$ cat src/rtl/uart_bus_slave_pkg.sv
// ---------------------------------------------------------------------------
// uart_bus_slave_pkg
// Shared definitions for the memory-mapped UART: register offsets relative to
// the block base address, CON register bit positions, the FSM state encoding
// used by both the TX and RX paths, and a helper for word-address decoding.
// ---------------------------------------------------------------------------
package uart_bus_slave_pkg;

    // Register byte offsets from BASE_ADDR
    localparam logic [31:0] REG_TXD_OFF = 32'h0;
    localparam logic [31:0] REG_RXD_OFF = 32'h4;
    localparam logic [31:0] REG_CON_OFF = 32'h8;

    // CON register bit positions
    localparam int CON_TX_IE     = 0;
    localparam int CON_RX_IE     = 1;
    localparam int CON_TX_DONE   = 2;
    localparam int CON_RX_VALID  = 3;
    localparam int CON_TX_BUSY   = 4;
    localparam int CON_FRAME_ERR = 5;
    localparam int CON_OVERRUN   = 6;

    // Serial FSM states, shared by transmitter and receiver
    typedef enum logic [1:0] {
        ST_IDLE  = 2'b00,
        ST_START = 2'b01,
        ST_DATA  = 2'b10,
        ST_STOP  = 2'b11
    } uart_state_e;

    // Word address (addr[31:2]) of a register; byte lanes are not decoded.
    function automatic logic [29:0] reg_word(input logic [31:0] base,
                                             input logic [31:0] off);
        logic [31:0] a;
        a = base + off;
        return a[31:2];
    endfunction

endpackage

$ cat src/rtl/uart_bus_slave_if.sv
// ---------------------------------------------------------------------------
// uart_bus_slave_if
// CPU peripheral bus as seen by a bus target.
//   rd    : read strobe            (master -> slave)
//   wr    : write strobe           (master -> slave)
//   addr  : 32-bit byte address    (master -> slave)
//   wdata : 32-bit write data      (master -> slave)
//   rdata : 32-bit read data, combinational from the target (slave -> master)
// ---------------------------------------------------------------------------
interface uart_bus_slave_if;
    logic        rd;
    logic        wr;
    logic [31:0] addr;
    logic [31:0] wdata;
    logic [31:0] rdata;

    modport master (output rd, wr, addr, wdata, input  rdata);
    modport slave  (input  rd, wr, addr, wdata, output rdata);
endinterface

$ cat src/rtl/uart_rx_core.sv
// ---------------------------------------------------------------------------
// uart_rx_core
// 8N1 serial receiver: two-flop synchroniser on the asynchronous input,
// start-bit glitch rejection at half a bit, mid-bit sampling, LSB first.
// Ports:
//   clk                : system clock
//   reset              : asynchronous active-low reset
//   rxd_i              : serial input, asynchronous to clk, idle high
//   rx_byte_o          : last correctly framed byte (held until next one)
//   rx_strobe_o        : 1-cycle pulse when rx_byte_o has been updated
//   frame_err_strobe_o : 1-cycle pulse when a stop bit sampled low
// ---------------------------------------------------------------------------
module uart_rx_core
    import uart_bus_slave_pkg::*;
#(
    parameter int unsigned CLKS_PER_BIT = 5208
) (
    input  logic       clk,
    input  logic       reset,
    input  logic       rxd_i,
    output logic [7:0] rx_byte_o,
    output logic       rx_strobe_o,
    output logic       frame_err_strobe_o
);

    localparam int unsigned CNT_W = $clog2(CLKS_PER_BIT);
    localparam logic [CNT_W-1:0] BIT_LAST  = CNT_W'(CLKS_PER_BIT - 1);
    localparam logic [CNT_W-1:0] HALF_LAST = CNT_W'(CLKS_PER_BIT / 2 - 1);

    logic [1:0]       sync_q;
    uart_state_e      state_q, state_d;
    logic [CNT_W-1:0] cnt_q, cnt_d;
    logic [2:0]       bit_q, bit_d;
    logic [7:0]       shift_q, shift_d;
    logic [7:0]       byte_q, byte_d;
    logic             strobe_q, strobe_d;
    logic             ferr_q, ferr_d;
    logic             rxd_s;

    assign rxd_s = sync_q[1];

    always_ff @(posedge clk or negedge reset) begin
        if (!reset) begin
            // Synchroniser resets to the idle line level so no false start.
            sync_q   <= 2'b11;
            state_q  <= ST_IDLE;
            cnt_q    <= '0;
            bit_q    <= '0;
            shift_q  <= '0;
            byte_q   <= '0;
            strobe_q <= 1'b0;
            ferr_q   <= 1'b0;
        end else begin
            sync_q   <= {sync_q[0], rxd_i};
            state_q  <= state_d;
            cnt_q    <= cnt_d;
            bit_q    <= bit_d;
            shift_q  <= shift_d;
            byte_q   <= byte_d;
            strobe_q <= strobe_d;
            ferr_q   <= ferr_d;
        end
    end

    always_comb begin
        state_d  = state_q;
        cnt_d    = cnt_q;
        bit_d    = bit_q;
        shift_d  = shift_q;
        byte_d   = byte_q;
        strobe_d = 1'b0;
        ferr_d   = 1'b0;
        case (state_q)
            ST_IDLE: begin
                if (!rxd_s) begin
                    state_d = ST_START;
                    cnt_d   = '0;
                end
            end
            ST_START: begin
                // Re-check at mid start bit; a high here was only a glitch.
                if (cnt_q == HALF_LAST) begin
                    cnt_d = '0;
                    bit_d = '0;
                    if (rxd_s) state_d = ST_IDLE;
                    else       state_d = ST_DATA;
                end else begin
                    cnt_d = cnt_q + CNT_W'(1);
                end
            end
            ST_DATA: begin
                if (cnt_q == BIT_LAST) begin
                    cnt_d   = '0;
                    shift_d = {rxd_s, shift_q[7:1]};
                    bit_d   = bit_q + 3'd1;
                    if (bit_q == 3'd7) state_d = ST_STOP;
                end else begin
                    cnt_d = cnt_q + CNT_W'(1);
                end
            end
            ST_STOP: begin
                if (cnt_q == BIT_LAST) begin
                    cnt_d   = '0;
                    state_d = ST_IDLE;
                    if (rxd_s) begin
                        byte_d   = shift_q;
                        strobe_d = 1'b1;
                    end else begin
                        ferr_d = 1'b1;
                    end
                end else begin
                    cnt_d = cnt_q + CNT_W'(1);
                end
            end
            default: state_d = ST_IDLE;
        endcase
    end

    assign rx_byte_o          = byte_q;
    assign rx_strobe_o        = strobe_q;
    assign frame_err_strobe_o = ferr_q;

endmodule

$ cat src/rtl/uart_bus_slave.sv
// ---------------------------------------------------------------------------
// uart_bus_slave
// Memory-mapped 8N1 UART on the CPU peripheral bus. Registers:
//   BASE+0 TXD : write starts a frame when idle; read returns last byte sent
//   BASE+4 RXD : received byte; read clears rx_valid and overrun
//   BASE+8 CON : {overrun, frame_err, tx_busy, rx_valid, tx_done, rx_ie, tx_ie}
//                only [1:0] writable; read clears tx_done and frame_err
// Ports:
//   clk      : system clock
//   reset    : asynchronous active-low reset
//   bus      : peripheral bus target (rd/wr/addr/wdata in, rdata out)
//   uart_rxd : serial input, asynchronous
//   uart_txd : serial output, registered, idle high
//   irqout   : registered level interrupt
// ---------------------------------------------------------------------------
module uart_bus_slave
    import uart_bus_slave_pkg::*;
#(
    parameter int unsigned CLKS_PER_BIT = 5208,
    parameter logic [31:0] BASE_ADDR    = 32'h4000_0018
) (
    input  logic            clk,
    input  logic            reset,
    uart_bus_slave_if.slave bus,
    input  logic            uart_rxd,
    output logic            uart_txd,
    output logic            irqout
);

    localparam int unsigned CNT_W = $clog2(CLKS_PER_BIT);
    localparam logic [CNT_W-1:0] BIT_LAST = CNT_W'(CLKS_PER_BIT - 1);

    // Bus decode
    logic sel_txd, sel_rxd, sel_con;
    logic wr_txd, wr_con, rd_rxd, rd_con;

    assign sel_txd = (bus.addr[31:2] == reg_word(BASE_ADDR, REG_TXD_OFF));
    assign sel_rxd = (bus.addr[31:2] == reg_word(BASE_ADDR, REG_RXD_OFF));
    assign sel_con = (bus.addr[31:2] == reg_word(BASE_ADDR, REG_CON_OFF));
    assign wr_txd  = bus.wr & sel_txd;
    assign wr_con  = bus.wr & sel_con;
    assign rd_rxd  = bus.rd & sel_rxd;
    assign rd_con  = bus.rd & sel_con;

    wire unused_bus_bits = &{1'b0, bus.addr[1:0], bus.wdata[31:8]};

    // Transmitter state
    uart_state_e      tx_state_q, tx_state_d;
    logic [CNT_W-1:0] tx_cnt_q, tx_cnt_d;
    logic [2:0]       tx_bit_q, tx_bit_d;
    logic [7:0]       tx_shift_q, tx_shift_d;
    logic [7:0]       tx_byte_q, tx_byte_d;
    logic             txd_q, txd_d;
    logic             tx_finish;
    logic             tx_busy;

    // Status / control flags
    logic tx_done_q, tx_done_d;
    logic rx_valid_q, rx_valid_d;
    logic overrun_q, overrun_d;
    logic frame_err_q, frame_err_d;
    logic tx_ie_q, tx_ie_d;
    logic rx_ie_q, rx_ie_d;
    logic irq_q, irq_d;

    // Receiver
    logic [7:0] rx_byte;
    logic       rx_strobe;
    logic       frame_err_strobe;

    uart_rx_core #(
        .CLKS_PER_BIT(CLKS_PER_BIT)
    ) u_rx (
        .clk               (clk),
        .reset             (reset),
        .rxd_i             (uart_rxd),
        .rx_byte_o         (rx_byte),
        .rx_strobe_o       (rx_strobe),
        .frame_err_strobe_o(frame_err_strobe)
    );

    assign tx_busy = (tx_state_q != ST_IDLE);

    always_ff @(posedge clk or negedge reset) begin
        if (!reset) begin
            tx_state_q  <= ST_IDLE;
            tx_cnt_q    <= '0;
            tx_bit_q    <= '0;
            tx_shift_q  <= '0;
            tx_byte_q   <= '0;
            txd_q       <= 1'b1;
            tx_done_q   <= 1'b0;
            rx_valid_q  <= 1'b0;
            overrun_q   <= 1'b0;
            frame_err_q <= 1'b0;
            tx_ie_q     <= 1'b0;
            rx_ie_q     <= 1'b0;
            irq_q       <= 1'b0;
        end else begin
            tx_state_q  <= tx_state_d;
            tx_cnt_q    <= tx_cnt_d;
            tx_bit_q    <= tx_bit_d;
            tx_shift_q  <= tx_shift_d;
            tx_byte_q   <= tx_byte_d;
            txd_q       <= txd_d;
            tx_done_q   <= tx_done_d;
            rx_valid_q  <= rx_valid_d;
            overrun_q   <= overrun_d;
            frame_err_q <= frame_err_d;
            tx_ie_q     <= tx_ie_d;
            rx_ie_q     <= rx_ie_d;
            irq_q       <= irq_d;
        end
    end

    // TX FSM next state
    always_comb begin
        tx_state_d = tx_state_q;
        tx_cnt_d   = tx_cnt_q;
        tx_bit_d   = tx_bit_q;
        tx_shift_d = tx_shift_q;
        tx_byte_d  = tx_byte_q;
        tx_finish  = 1'b0;
        case (tx_state_q)
            ST_IDLE: begin
                // Writes while busy fall outside this branch and are dropped.
                if (wr_txd) begin
                    tx_state_d = ST_START;
                    tx_cnt_d   = '0;
                    tx_shift_d = bus.wdata[7:0];
                    tx_byte_d  = bus.wdata[7:0];
                end
            end
            ST_START: begin
                if (tx_cnt_q == BIT_LAST) begin
                    tx_state_d = ST_DATA;
                    tx_cnt_d   = '0;
                    tx_bit_d   = '0;
                end else begin
                    tx_cnt_d = tx_cnt_q + CNT_W'(1);
                end
            end
            ST_DATA: begin
                if (tx_cnt_q == BIT_LAST) begin
                    tx_cnt_d   = '0;
                    tx_shift_d = {1'b0, tx_shift_q[7:1]};
                    tx_bit_d   = tx_bit_q + 3'd1;
                    if (tx_bit_q == 3'd7) tx_state_d = ST_STOP;
                end else begin
                    tx_cnt_d = tx_cnt_q + CNT_W'(1);
                end
            end
            ST_STOP: begin
                if (tx_cnt_q == BIT_LAST) begin
                    tx_state_d = ST_IDLE;
                    tx_cnt_d   = '0;
                    tx_finish  = 1'b1;
                end else begin
                    tx_cnt_d = tx_cnt_q + CNT_W'(1);
                end
            end
            default: tx_state_d = ST_IDLE;
        endcase

        // Line level is decoded from the next state so it lands in the same
        // cycle the FSM enters that state.
        case (tx_state_d)
            ST_START: txd_d = 1'b0;
            ST_DATA:  txd_d = tx_shift_d[0];
            default:  txd_d = 1'b1;
        endcase
    end

    // Flag updates: read-clears first, then event sets so a set on the same
    // edge wins.
    always_comb begin
        tx_done_d   = tx_done_q;
        rx_valid_d  = rx_valid_q;
        overrun_d   = overrun_q;
        frame_err_d = frame_err_q;
        tx_ie_d     = tx_ie_q;
        rx_ie_d     = rx_ie_q;

        if (rd_con) begin
            tx_done_d   = 1'b0;
            frame_err_d = 1'b0;
        end
        if (rd_rxd) begin
            rx_valid_d = 1'b0;
            overrun_d  = 1'b0;
        end
        if (tx_finish)        tx_done_d   = 1'b1;
        if (frame_err_strobe) frame_err_d = 1'b1;
        if (rx_strobe) begin
            rx_valid_d = 1'b1;
            // The old byte is only lost if the CPU is not reading it now.
            if (rx_valid_q && !rd_rxd) overrun_d = 1'b1;
        end
        if (wr_con) begin
            tx_ie_d = bus.wdata[CON_TX_IE];
            rx_ie_d = bus.wdata[CON_RX_IE];
        end

        irq_d = (tx_ie_q & tx_done_q) | (rx_ie_q & rx_valid_q);
    end

    // Read mux
    logic [31:0] con_word;
    logic [31:0] rdata_mux;

    always_comb begin
        con_word                = '0;
        con_word[CON_TX_IE]     = tx_ie_q;
        con_word[CON_RX_IE]     = rx_ie_q;
        con_word[CON_TX_DONE]   = tx_done_q;
        con_word[CON_RX_VALID]  = rx_valid_q;
        con_word[CON_TX_BUSY]   = tx_busy;
        con_word[CON_FRAME_ERR] = frame_err_q;
        con_word[CON_OVERRUN]   = overrun_q;

        rdata_mux = '0;
        if (bus.rd) begin
            if (sel_txd)      rdata_mux = {24'b0, tx_byte_q};
            else if (sel_rxd) rdata_mux = {24'b0, rx_byte};
            else if (sel_con) rdata_mux = con_word;
        end
    end

    assign bus.rdata = rdata_mux;
    assign uart_txd  = txd_q;
    assign irqout    = irq_q;

endmodule

$ cat src/flat_wrapper.sv
// flat-port wrapper written by rule: the top's interface ports become plain ports
module uart_bus_slave_flat import uart_bus_slave_pkg::*;
#(
    parameter int unsigned CLKS_PER_BIT = 5208,
    parameter logic [31:0] BASE_ADDR    = 32'h4000_0018
)
  (clk, reset, uart_rxd, uart_txd, irqout, bus_rd, bus_wr, bus_addr, bus_wdata, bus_rdata);
  uart_bus_slave_if bus_i ();
  input  logic clk;
  input  logic reset;
  input  logic uart_rxd;
  output logic uart_txd;
  output logic irqout;
  input wire logic [$bits(bus_i.rd)-1:0] bus_rd;
  input wire logic [$bits(bus_i.wr)-1:0] bus_wr;
  input wire logic [$bits(bus_i.addr)-1:0] bus_addr;
  input wire logic [$bits(bus_i.wdata)-1:0] bus_wdata;
  output wire logic [$bits(bus_i.rdata)-1:0] bus_rdata;
  assign bus_i.rd = bus_rd;
  assign bus_i.wr = bus_wr;
  assign bus_i.addr = bus_addr;
  assign bus_i.wdata = bus_wdata;
  assign bus_rdata = bus_i.rdata;
  uart_bus_slave #(.CLKS_PER_BIT(CLKS_PER_BIT), .BASE_ADDR(BASE_ADDR)) u_core (.clk(clk), .reset(reset), .bus(bus_i), .uart_rxd(uart_rxd), .uart_txd(uart_txd), .irqout(irqout));
endmodule
$ cat config.mk
export PLATFORM = ihp-sg13g2
export DESIGN_NAME = uart_bus_slave_flat
export DESIGN_NICKNAME = d
export VERILOG_FILES = /design/src/rtl/uart_bus_slave_pkg.sv /design/src/rtl/uart_bus_slave_if.sv /design/src/rtl/uart_rx_core.sv /design/src/rtl/uart_bus_slave.sv /design/src/flat_wrapper.sv
export SDC_FILE = /design/constraint.sdc
export NUM_CORES = 1
export LEC_CHECK = 0
export BUFFER_PORTS_ARGS = -buffer_cell sg13g2_buf_2
export CORE_MARGIN = 30
export CORE_UTILIZATION = 50
export CTS_CLUSTER_SIZE = 5
export DETAILED_ROUTE_END_ITERATION = 10
export GPL_TIMING_DRIVEN = 0
export HOLD_SLACK_MARGIN = 0.05
export PLACE_DENSITY = 0.78
export SLEW_MARGIN = 20
export SYNTH_ARGS = -nofsm -noshare
export SYNTH_HDL_FRONTEND = slang
export SYNTH_SLANG_ARGS = --single-unit
$ cat constraint.sdc
create_clock -name clk -period 1.8 [get_ports clk]
set_input_delay 0.54 -clock clk [delete_from_list [all_inputs] [get_ports clk]]
set_output_delay 0.54 -clock clk [all_outputs]
set_load 0.01 [all_outputs]
==> impl_metrics.yaml, run 1 <==
run_status:
  status: "complete, but fails checks"
  violations: "fanout limit, setup timing"
placement:
  place_area_mm2: 0.00874
  hpwlAfterDp_um: 13100
  dp_slack_ns: -0.574
  dp.cells: 592
  gp_congestion: 0.518
  port_buffers: 51
logic_synthesis:
  yosys_warnings: 1
  yosys.area.top_type: "dfrbpq_1"
  muxShareOfSynthArea: 0.0532
  synth-simple-area-share: 0.259
  synth_area_per_cell_um2: 16.1
  synth_comb_area_leader: "simple AND/OR/NAND/NOR gates"
  ys_seq_area_frac: 0.496
  ys_top_cells_by_area: "dfrbpq_1, nand3_1, o21ai_1"
  netlist.area_leader.share: 0.496
  synth_ff_type: "dfrbpq_1"
  synthCells: 490
  synth_area_mm2: 0.00791
  synth_cell_type_count: 35
  synth-compound-area-share: 0.0970
  synth-xor-area-share: 0.0165
  ys_seq_elements: 80
pwr:
  ir_worst_vdd_v: 0.0117
  p_per_area_mw_per_mm2: 402
  leakagePower_nw: 442
  finalPower_mw: 3.80
global_route:
  gr-total-overflow: 0
  antenna_found_initial: 0
  grt_pass1_wl_um: 25600
  grt_pass1_vias: 3791
  grt_usage: 0.0657
  grt_max_degree: 17
setup_path:
  critical_path.top_delay_family: "simple AND/OR/NAND/NOR gates"
  cpPeakStageDelay_ns: 0.24
  path_class: "primary input to output pin"
  cp-start-kind: "primary input"
  crit_chain: "buf_2, nor4_2, nand3_1, nor4_2, buf_4, nand2_2, o21ai_1, buf_2"
  critPathMaxFanout: 8
  crit_path_top_delay_cell: "nor4_2"
  worstPathArrival_ns: 1.61
  required_ns: 1.26
  worst-path-buf-inv: 3
  crit_path_end_kind: "output pin"
timing:
  maxSlewViolCount: 0
  finalCriticalPeriod_ns: 2.15
  rsz0062_at_grt: "true"
  finalHoldViolations: 0
  post-route-period-util: 1.20
  finalClockSkew_ns: 0.00340
  max_freq_mhz: 465
  slew_headroom: 0.786
  layout_setup_ws_ns: -0.351
  worstMarginPinSlew_ns: 0.536
  drv_fanout: 1
  setup_viol: 8
floorplan:
  pin_count: 103
  start_util: 0.506
  die_w_um: 186
  nWellTaps: 0
  die_y_um: 186
  dieArea_mm2: 0.0345
  design.core.area_mm2: 0.0156
  row_count: 33
finish:
  syn_to_final_growth_pct: 19.5
  n_fill_cell: 824
  nNetsFinal: 694
  post-route-cell-area_mm2: 0.00945
  final_cell_mix: "dfrbpq_1, buf_1, buf_2, nand3_1, o21ai_1"
  diodes: 0
  final_common_cell: "dfrbpq_1"
  stdcell_count: 623
  drive_gt1_frac: 0.178
detailed_routing:
  remaining_drc_errors: 0
  wl_metal4_um: 540
  post_drt_wl_per_cell_um: 26.8
  drt_iter0_markers: 204
  metal2_length_um: 9980
  antenna_left: 0
  wl_metal3_um: 6110
  num_vias: 3922
  wl_um: 16700
  viasPerCell: 6.30
  dr.pass1.iters: 4
cts:
  cts_hold_buf: 0
  cts_max_level: 4
  cts_tree: "done"
  cts-root-buf: "buf_4"
  cts_inserted_buffers: 17
  clk_pin_slew_worst_paths_ns: 0.03
  clockBufferDepth: 2
  cts_sinks: 80
  worstSkewPairLatency_ns: 0.33
hold_path:
  hp-class: "flop to flop"
run:
  drv_cap: 0
-- sequential cells by signal, indices dropped and copies added, names as in the netlist, 3 cells and up --
| signal | count |
|---|---|
| u_core.tx_shift_q | 8 |
| u_core.u_rx.cnt_q | 13 |
| u_core.u_rx.rx_byte_o | 8 |
| u_core.tx_cnt_q | 13 |
| u_core.tx_bit_q | 3 |
| u_core.u_rx.bit_q | 3 |
| u_core.tx_byte_q | 8 |
| u_core.u_rx.shift_q | 8 |
-- through the flow --
stage               hold WS [ns]  TNS, ns   util
floorplan                  0.184   -0.263      -
detailed placement         0.193   -12.11  0.559
CTS                        0.206    -2.13  0.598
global route               0.195    -2.77  0.605
global placement           0.186    -7.22  0.546
finish                     0.201    -2.35  0.605
-- path summary, 6_finish.rpt --
path	start	endpoint	cells after the start	slack [ns]
max	bus_addr[15]	bus_rdata[4]	8	-0.35
min	u_core.u_rx.sync_q[0]	u_core.u_rx.sync_q[1]	0	0.20
min in group asynchronous	reset	u_core.tx_byte_q[4]	3	0.74
min reg2reg	u_core.u_rx.sync_q[0]	u_core.u_rx.sync_q[1]	0	0.20
max in group asynchronous	reset	u_core.tx_shift_q[6]	5	0.55
max reg2reg	u_core.tx_state_q[1]	u_core.tx_shift_q[3]	10	0.18
-- cells by family (layout without fill, tap and decap cells) --
logic type	count (synthesis)	after routing
AOI/OAI and AO/OA	79	79
xor gates and xnor gates	9	9
buffers and inverters	82	192
DFF	80	80
muxes	23	23
other	1	24
and+or+nand+nor	216	216
-- what timing repair did --
action,in CTS,in global routing
resized for setup,17,11
endpoints found under the setup margin,23,38
setup buffers,13,6
pin swaps,10,7
-- final cells by class --
class,instances,area (um2),area share
inverters,33,183,0.0194
plain buffers,49,445,0.0470
multi-input cells,327,3400,0.360
flip-flops and latches,80,3920,0.415
clock buffers,17,392,0.0415
repair buffers,93,936,0.0991
tie cells,24,174,0.0184
-- synth_stat cells (8+ instances only) --
cell and instances:
dfrbpq_1 80, nand3_1 44, o21ai_1 44, buf_1 37
nand2_1 37, nor2_1 34, inv_1 32, mux2_1 21
a21oi_1 19, and2_1 19, nand4_1 16, nand2b_1 11
nor3_1 10, nor4_1 10, a21o_1 8
-- power by group --
| group | total [mW] | switching (mW) | internal (mW) |
|---|---|---|---|
| combinational | 0.282 | 0.171 | 0.111 |
| clock | 1.11 | 0.443 | 0.669 |
| sequential | 2.41 | 0.0211 | 2.38 |
-- worst register-to-register path: stages (launching register included) --
cell and delay, ns:
dfrbpq_1 0.17, buf_4 0.07, buf_1 0.13, or2_1 0.13, buf_1 0.12, nor4_1 0.17
nand4_1 0.27, buf_4 0.15, buf_1 0.14, nand3_1 0.08, nand3_1 0.07
-- metal layers --
| layer | track usage | part of all wire | up-vias |
|---|---|---|---|
| Metal1 | - | - | 1981 |
| Metal4 | 0.00169 | 0.032 | 10 |
| Metal3 | 0.0890 | 0.37 | 122 |
| Metal5 | 0 | 0.0046 | - |
| Metal2 | 0.183 | 0.60 | 1809 |
(Power assumes the default switching activity.)
==> run 2: changes to the inputs <==
--- a/config.mk
+++ b/config.mk
@@ -10,7 +10,6 @@
 export CORE_UTILIZATION = 50
 export CTS_CLUSTER_SIZE = 5
 export DETAILED_ROUTE_END_ITERATION = 10
-export GPL_TIMING_DRIVEN = 0
 export HOLD_SLACK_MARGIN = 0.05
 export PLACE_DENSITY = 0.78
 export SLEW_MARGIN = 20
==> impl_metrics.yaml, run 2 (synthesis gave the netlist of run 1 again) <==
pwr:
  ir_worst_vdd_v: 0.00616
  leakagePower_nw: 453
  p_per_area_mw_per_mm2: 403
  finalPower_mw: 3.78
hold_path:
  hp-class: "flop to flop"
setup_path:
  worstPathArrival_ns: 1.52
  crit_path_end_kind: "output pin"
  cp-start-kind: "primary input"
  crit_chain: "buf_16, nor4_2, and3_1, nand4_1, buf_4, buf_8, o21ai_1, buf_2"
  required_ns: 1.26
  critPathMaxFanout: 6
  cpPeakStageDelay_ns: 0.19
  crit_path_top_delay_cell: "and3_1"
  path_class: "primary input to output pin"
global_route:
  gr-total-overflow: 0
  antenna_found_initial: 0
  grt_pass1_vias: 3660
  grt_usage: 0.0627
  grt_pass1_wl_um: 24400
  grt_max_degree: 17
finish:
  nNetsFinal: 673
  reg.largest.list: "u_core.tx_cnt_q: 13 flops, u_core.u_rx.cnt_q: 13 flops"
  drive_gt1_frac: 0.181
  final_cell_mix: "dfrbpq_1, buf_2, buf_1, nand3_1, o21ai_1"
  syn_to_final_growth_pct: 18.5
  n_fill_cell: 799
  final_common_cell: "dfrbpq_1"
  stdcell_count: 602
  diodes: 0
run_status:
  status: "complete, but fails checks"
  violations: "fanout limit, setup timing"
cts:
  cts_inserted_buffers: 17
  cts_hold_buf: 0
  cts_max_level: 4
  cts_tree: "done"
  cts_sinks: 80
  cts-root-buf: "buf_4"
  clockBufferDepth: 2
  worstSkewPairLatency_ns: 0.33
  clk_pin_slew_worst_paths_ns: 0.03
placement:
  hpwlAfterDp_um: 12700
  port_buffers: 52
  dp_slack_ns: -0.292
  dp.cells: 577
  gp_congestion: 0.517
floorplan:
  design.core.area_mm2: 0.0156
  die_y_um: 186
  dieArea_mm2: 0.0345
  start_util: 0.506
  die_w_um: 186
  row_count: 33
  nWellTaps: 0
  pin_count: 103
run:
  drv_cap: 0
timing:
  layout_setup_ws_ns: -0.256
  setup-tns-final_ns: -1.74
  maxSlewViolCount: 0
  post-route-period-util: 1.14
  finalClockSkew_ns: 0.00372
  finalHoldViolations: 0
  drv_fanout: 1
  finalCriticalPeriod_ns: 2.06
  rsz0062_at_grt: "true"
  max_freq_mhz: 486
  worstMarginPinSlew_ns: 0.310
  slew_headroom: 0.876
  setup_viol: 8
detailed_routing:
  remaining_drc_errors: 0
  wl_metal3_um: 6000
  drt_iter0_markers: 165
  num_vias: 3767
  post_drt_wl_per_cell_um: 27.0
  wl_um: 16200
  wl_metal4_um: 663
  metal2_length_um: 9560
  viasPerCell: 6.26
  dr.pass1.iters: 4
  antenna_left: 0
## run 2: critical path: cells and delay by family
| kind | cells | cell delay (ns) |
|---|---|---|
| buf+inv | 4 | 0.39 |
| simple gates | 3 | 0.47 |
| compound gates | 1 | 0.11 |
## run 2: final timing paths
path,cells past startpoint,endpoint,start,slack (ns)
setup / recovery,8,bus_rdata[1],bus_addr[15],-0.26
hold / removal,0,u_core.u_rx.sync_q[1],u_core.u_rx.sync_q[0],0.20
max in group asynchronous,3,u_core.rx_ie_q,reset,0.89
setup reg to reg,5,u_core.uart_txd,u_core.tx_cnt_q[0],0.29
min in group asynchronous,1,u_core.u_rx.rx_byte_o[4],reset,0.43
hold reg to reg,0,u_core.u_rx.sync_q[1],u_core.u_rx.sync_q[0],0.20
## run 2: cell type report
class / instances / area, um2 / share of cell area
tie: 24 / 174 / 0.0186
timing repair buffer: 121 / 1300 / 0.138
multi-input combinational: 327 / 3410 / 0.364
inverter: 33 / 181 / 0.0194
clock buffer: 17 / 392 / 0.0418
sequential: 80 / 3920 / 0.418
## run 2: timing repair
item                                    in CTS  in global routing
endpoints found under the setup margin       8                 41
resized for setup                           14                 17
setup buffers                               12                  3
pin swaps                                   28                 10
## run 2: where the power goes
| group | internal, mW | switching [mW] |
|---|---|---|
| Combinational | 0.107 | 0.162 |
| Clock | 0.669 | 0.430 |
| Sequential | 2.38 | 0.0231 |
## run 2: metrics by stage
| stage | hold WS [ns] | util | cell area, um2 |
|---|---|---|---|
| after floorplan | 0.184 | - | 8080 |
| after global placement | 0.186 | 0.552 | 8620 |
| after detailed placement | 0.193 | 0.552 | 8620 |
| after CTS | 0.202 | 0.589 | 9210 |
| after global routing | 0.208 | 0.600 | 9380 |
| final | 0.199 | 0.600 | 9380 |
## run 2: per-layer routing
metal / part of all wire / vias up / global-route usage
Metal4: 0.041 / 0 / 0.00169
Metal1: - / 1948 / -
Metal5: 0 / - / 0
Metal2: 0.59 / 1692 / 0.175
Metal3: 0.37 / 127 / 0.0844
==> run 3: changes to the inputs <==
--- a/config.mk
+++ b/config.mk
@@ -10,6 +10,7 @@
 export CORE_UTILIZATION = 50
 export CTS_CLUSTER_SIZE = 5
 export DETAILED_ROUTE_END_ITERATION = 10
+export GPL_TIMING_DRIVEN = 0
 export HOLD_SLACK_MARGIN = 0.05
 export PLACE_DENSITY = 0.78
 export SLEW_MARGIN = 20
==> constraint.sdc (replaced) <==
create_clock -name clk -period 1.7 [get_ports clk]
set_input_delay 0.51 -clock clk [delete_from_list [all_inputs] [get_ports clk]]
set_output_delay 0.51 -clock clk [all_outputs]
set_load 0.01 [all_outputs]
==> impl_metrics.yaml, run 3 (synthesis gave the netlist of run 1 again) <==
hold_path:
  hold_start: "u_core.u_rx.sync_q[0]"
  min_to: "u_core.u_rx.sync_q[1]"
  whs_path_depth: 0
  hp-class: "flop to flop"
floorplan:
  pin_count: 103
  dieArea_mm2: 0.0345
  design.core.area_mm2: 0.0156
  die_y_um: 186
  nWellTaps: 0
  row_count: 33
  die_w_um: 186
  start_util: 0.506
setup_path:
  cp-start-kind: "primary input"
  crit_chain: "buf_2, nor4_2, nand3_1, nor4_2, buf_4, nand2_2, o21ai_1, buf_2"
  r2r-end: "u_core.tx_shift_q[0]"
  critPathMaxFanout: 8
  cpPeakStageDelay_ns: 0.19
  worst-path-buf-inv: 3
  crit_path_end_kind: "output pin"
  required_ns: 1.19
  r2r-start: "u_core.tx_state_q[1]"
  path_class: "primary input to output pin"
  crit_path_top_delay_cell: "buf_4"
  crit_start: "bus_addr[13]"
  r2r_cells: 10
  worstPathArrival_ns: 1.49
  r2r_slack_ns: 0.18
  critical_path.top_delay_family: "simple AND/OR/NAND/NOR gates"
finish:
  post-route-cell-area_mm2: 0.00957
  syn_to_final_growth_pct: 21.0
  final_cell_mix: "dfrbpq_1, buf_1, buf_2, nand3_1, o21ai_1"
  final_common_cell: "dfrbpq_1"
  reg.largest.list: "u_core.tx_cnt_q: 13 flops, u_core.u_rx.cnt_q: 13 flops"
  drive_gt1_frac: 0.185
  diodes: 0
  nNetsFinal: 702
  n_fill_cell: 783
detailed_routing:
  dr.pass1.iters: 4
  wl_um: 16900
  num_vias: 3958
  antenna_left: 0
  drt_iter0_markers: 279
  viasPerCell: 6.27
  post_drt_wl_per_cell_um: 26.8
  remaining_drc_errors: 0
global_route:
  antenna_found_initial: 0
  grt_max_degree: 17
  grt_pass1_vias: 3818
  gr-usage-metal4: 0.00247
  grt_use_metal3: 0.0875
  grt_usage: 0.0677
  use_metal2: 0.193
  busiest_layer: "Metal2"
  gr-total-overflow: 0
  grt_pass1_wl_um: 26200
timing:
  post-route-period-util: 1.18
  finalClockSkew_ns: 0.00447
  drv_fanout: 1
  maxSlewViolCount: 0
  rsz0062_at_grt: "true"
  max_freq_mhz: 499
  worstMarginPinSlew_ns: 0.530
  layout_setup_ws_ns: -0.303
  setup_viol: 8
  finalCriticalPeriod_ns: 2.00
  finalHoldViolations: 0
  setup-tns-final_ns: -2.16
  slew_headroom: 0.789
cts:
  cts_max_level: 4
  clockBufferDepth: 2
  clk_pin_slew_worst_paths_ns: 0.03
  cts_inserted_buffers: 17
  cts_sinks: 80
  cts_tree: "done"
  worstSkewPairLatency_ns: 0.33
  cts-root-buf: "buf_4"
run_status:
  violations: "fanout limit, setup timing"
  status: "complete, but fails checks"
pwr:
  leakagePower_nw: 443
  p_per_area_mw_per_mm2: 421
  finalPower_mw: 4.03
  ir_worst_vdd_v: 0.00938
placement:
  dp_slack_ns: -0.564
  port_buffers: 51
  gp_congestion: 0.524
  hpwlAfterDp_um: 13300
  place_area_mm2: 0.00875
run:
  drv_cap: 0
-- run 3: cell types whose count changed in the layout (fill, tap and decap cells not counted) --
cell | before | now
buf_4 | 2 | 7
nand2_1 | 34 | 30
buf_1 | 53 | 77
inv_1 | 32 | 31
buf_16 | 4 | 1
and2_1 | 17 | 19
inv_4 | 0 | 1
nand2_2 | 5 | 9
buf_8 | 26 | 29
and2_2 | 2 | 0
-- run 3: what timing repair did --
item,CTS,global route
cloned,0,0
endpoints found under the setup margin,23,38
pin swaps,27,15
resized for setup,26,11
setup buffers,31,6
hold buffers,0,0
-- run 3: metrics by stage --
step	hold slack, ns	instances	utilization
4_1_cts	0.207	635	0.610
5_1_grt	0.215	631	0.613
6_report	0.202	631	0.613
2_1_floorplan	0.184	513	-
3_5_place_dp	0.195	593	0.560
3_3_place_gp	0.187	564	0.546
-- run 3: worst max path at each step --
| stage | end | slack, ns | depth (start not counted) |
|---|---|---|---|
| after floorplan | bus_rdata[0] | -0.08 | 5 |
| after global placement | bus_rdata[4] | -0.57 | 7 |
| after detailed placement | bus_rdata[4] | -0.56 | 9 |
| after CTS | bus_rdata[4] | -0.28 | 8 |
| after global routing | bus_rdata[4] | -0.37 | 8 |
| final | bus_rdata[4] | -0.30 | 8 |
-- run 3: final cells by class --
type / count / area (um2) / area share
sequential: 80 / 3920 / 0.409
timing repair buffer: 101 / 1040 / 0.109
buffer: 49 / 435 / 0.0455
inverter: 33 / 187 / 0.0195
multi-input combinational: 327 / 3420 / 0.357
tie: 24 / 174 / 0.0182
clock buffer: 17 / 392 / 0.0409
-- run 3: where the power goes --
part | total, mW | internal (mW) | switching, mW
clock network | 1.17 | 0.709 | 0.462
registers | 2.55 | 2.52 | 0.0240
logic | 0.310 | 0.122 | 0.188
total | 4.03 | 3.36 | 0.674
-- run 3: per-layer routing --
layer | vias up | wire length, um
Metal1 | 2000 | -
Metal2 | 1802 | 9840
Metal3 | 156 | 6180
Metal4 | 0 | 912
Metal5 | - | 0
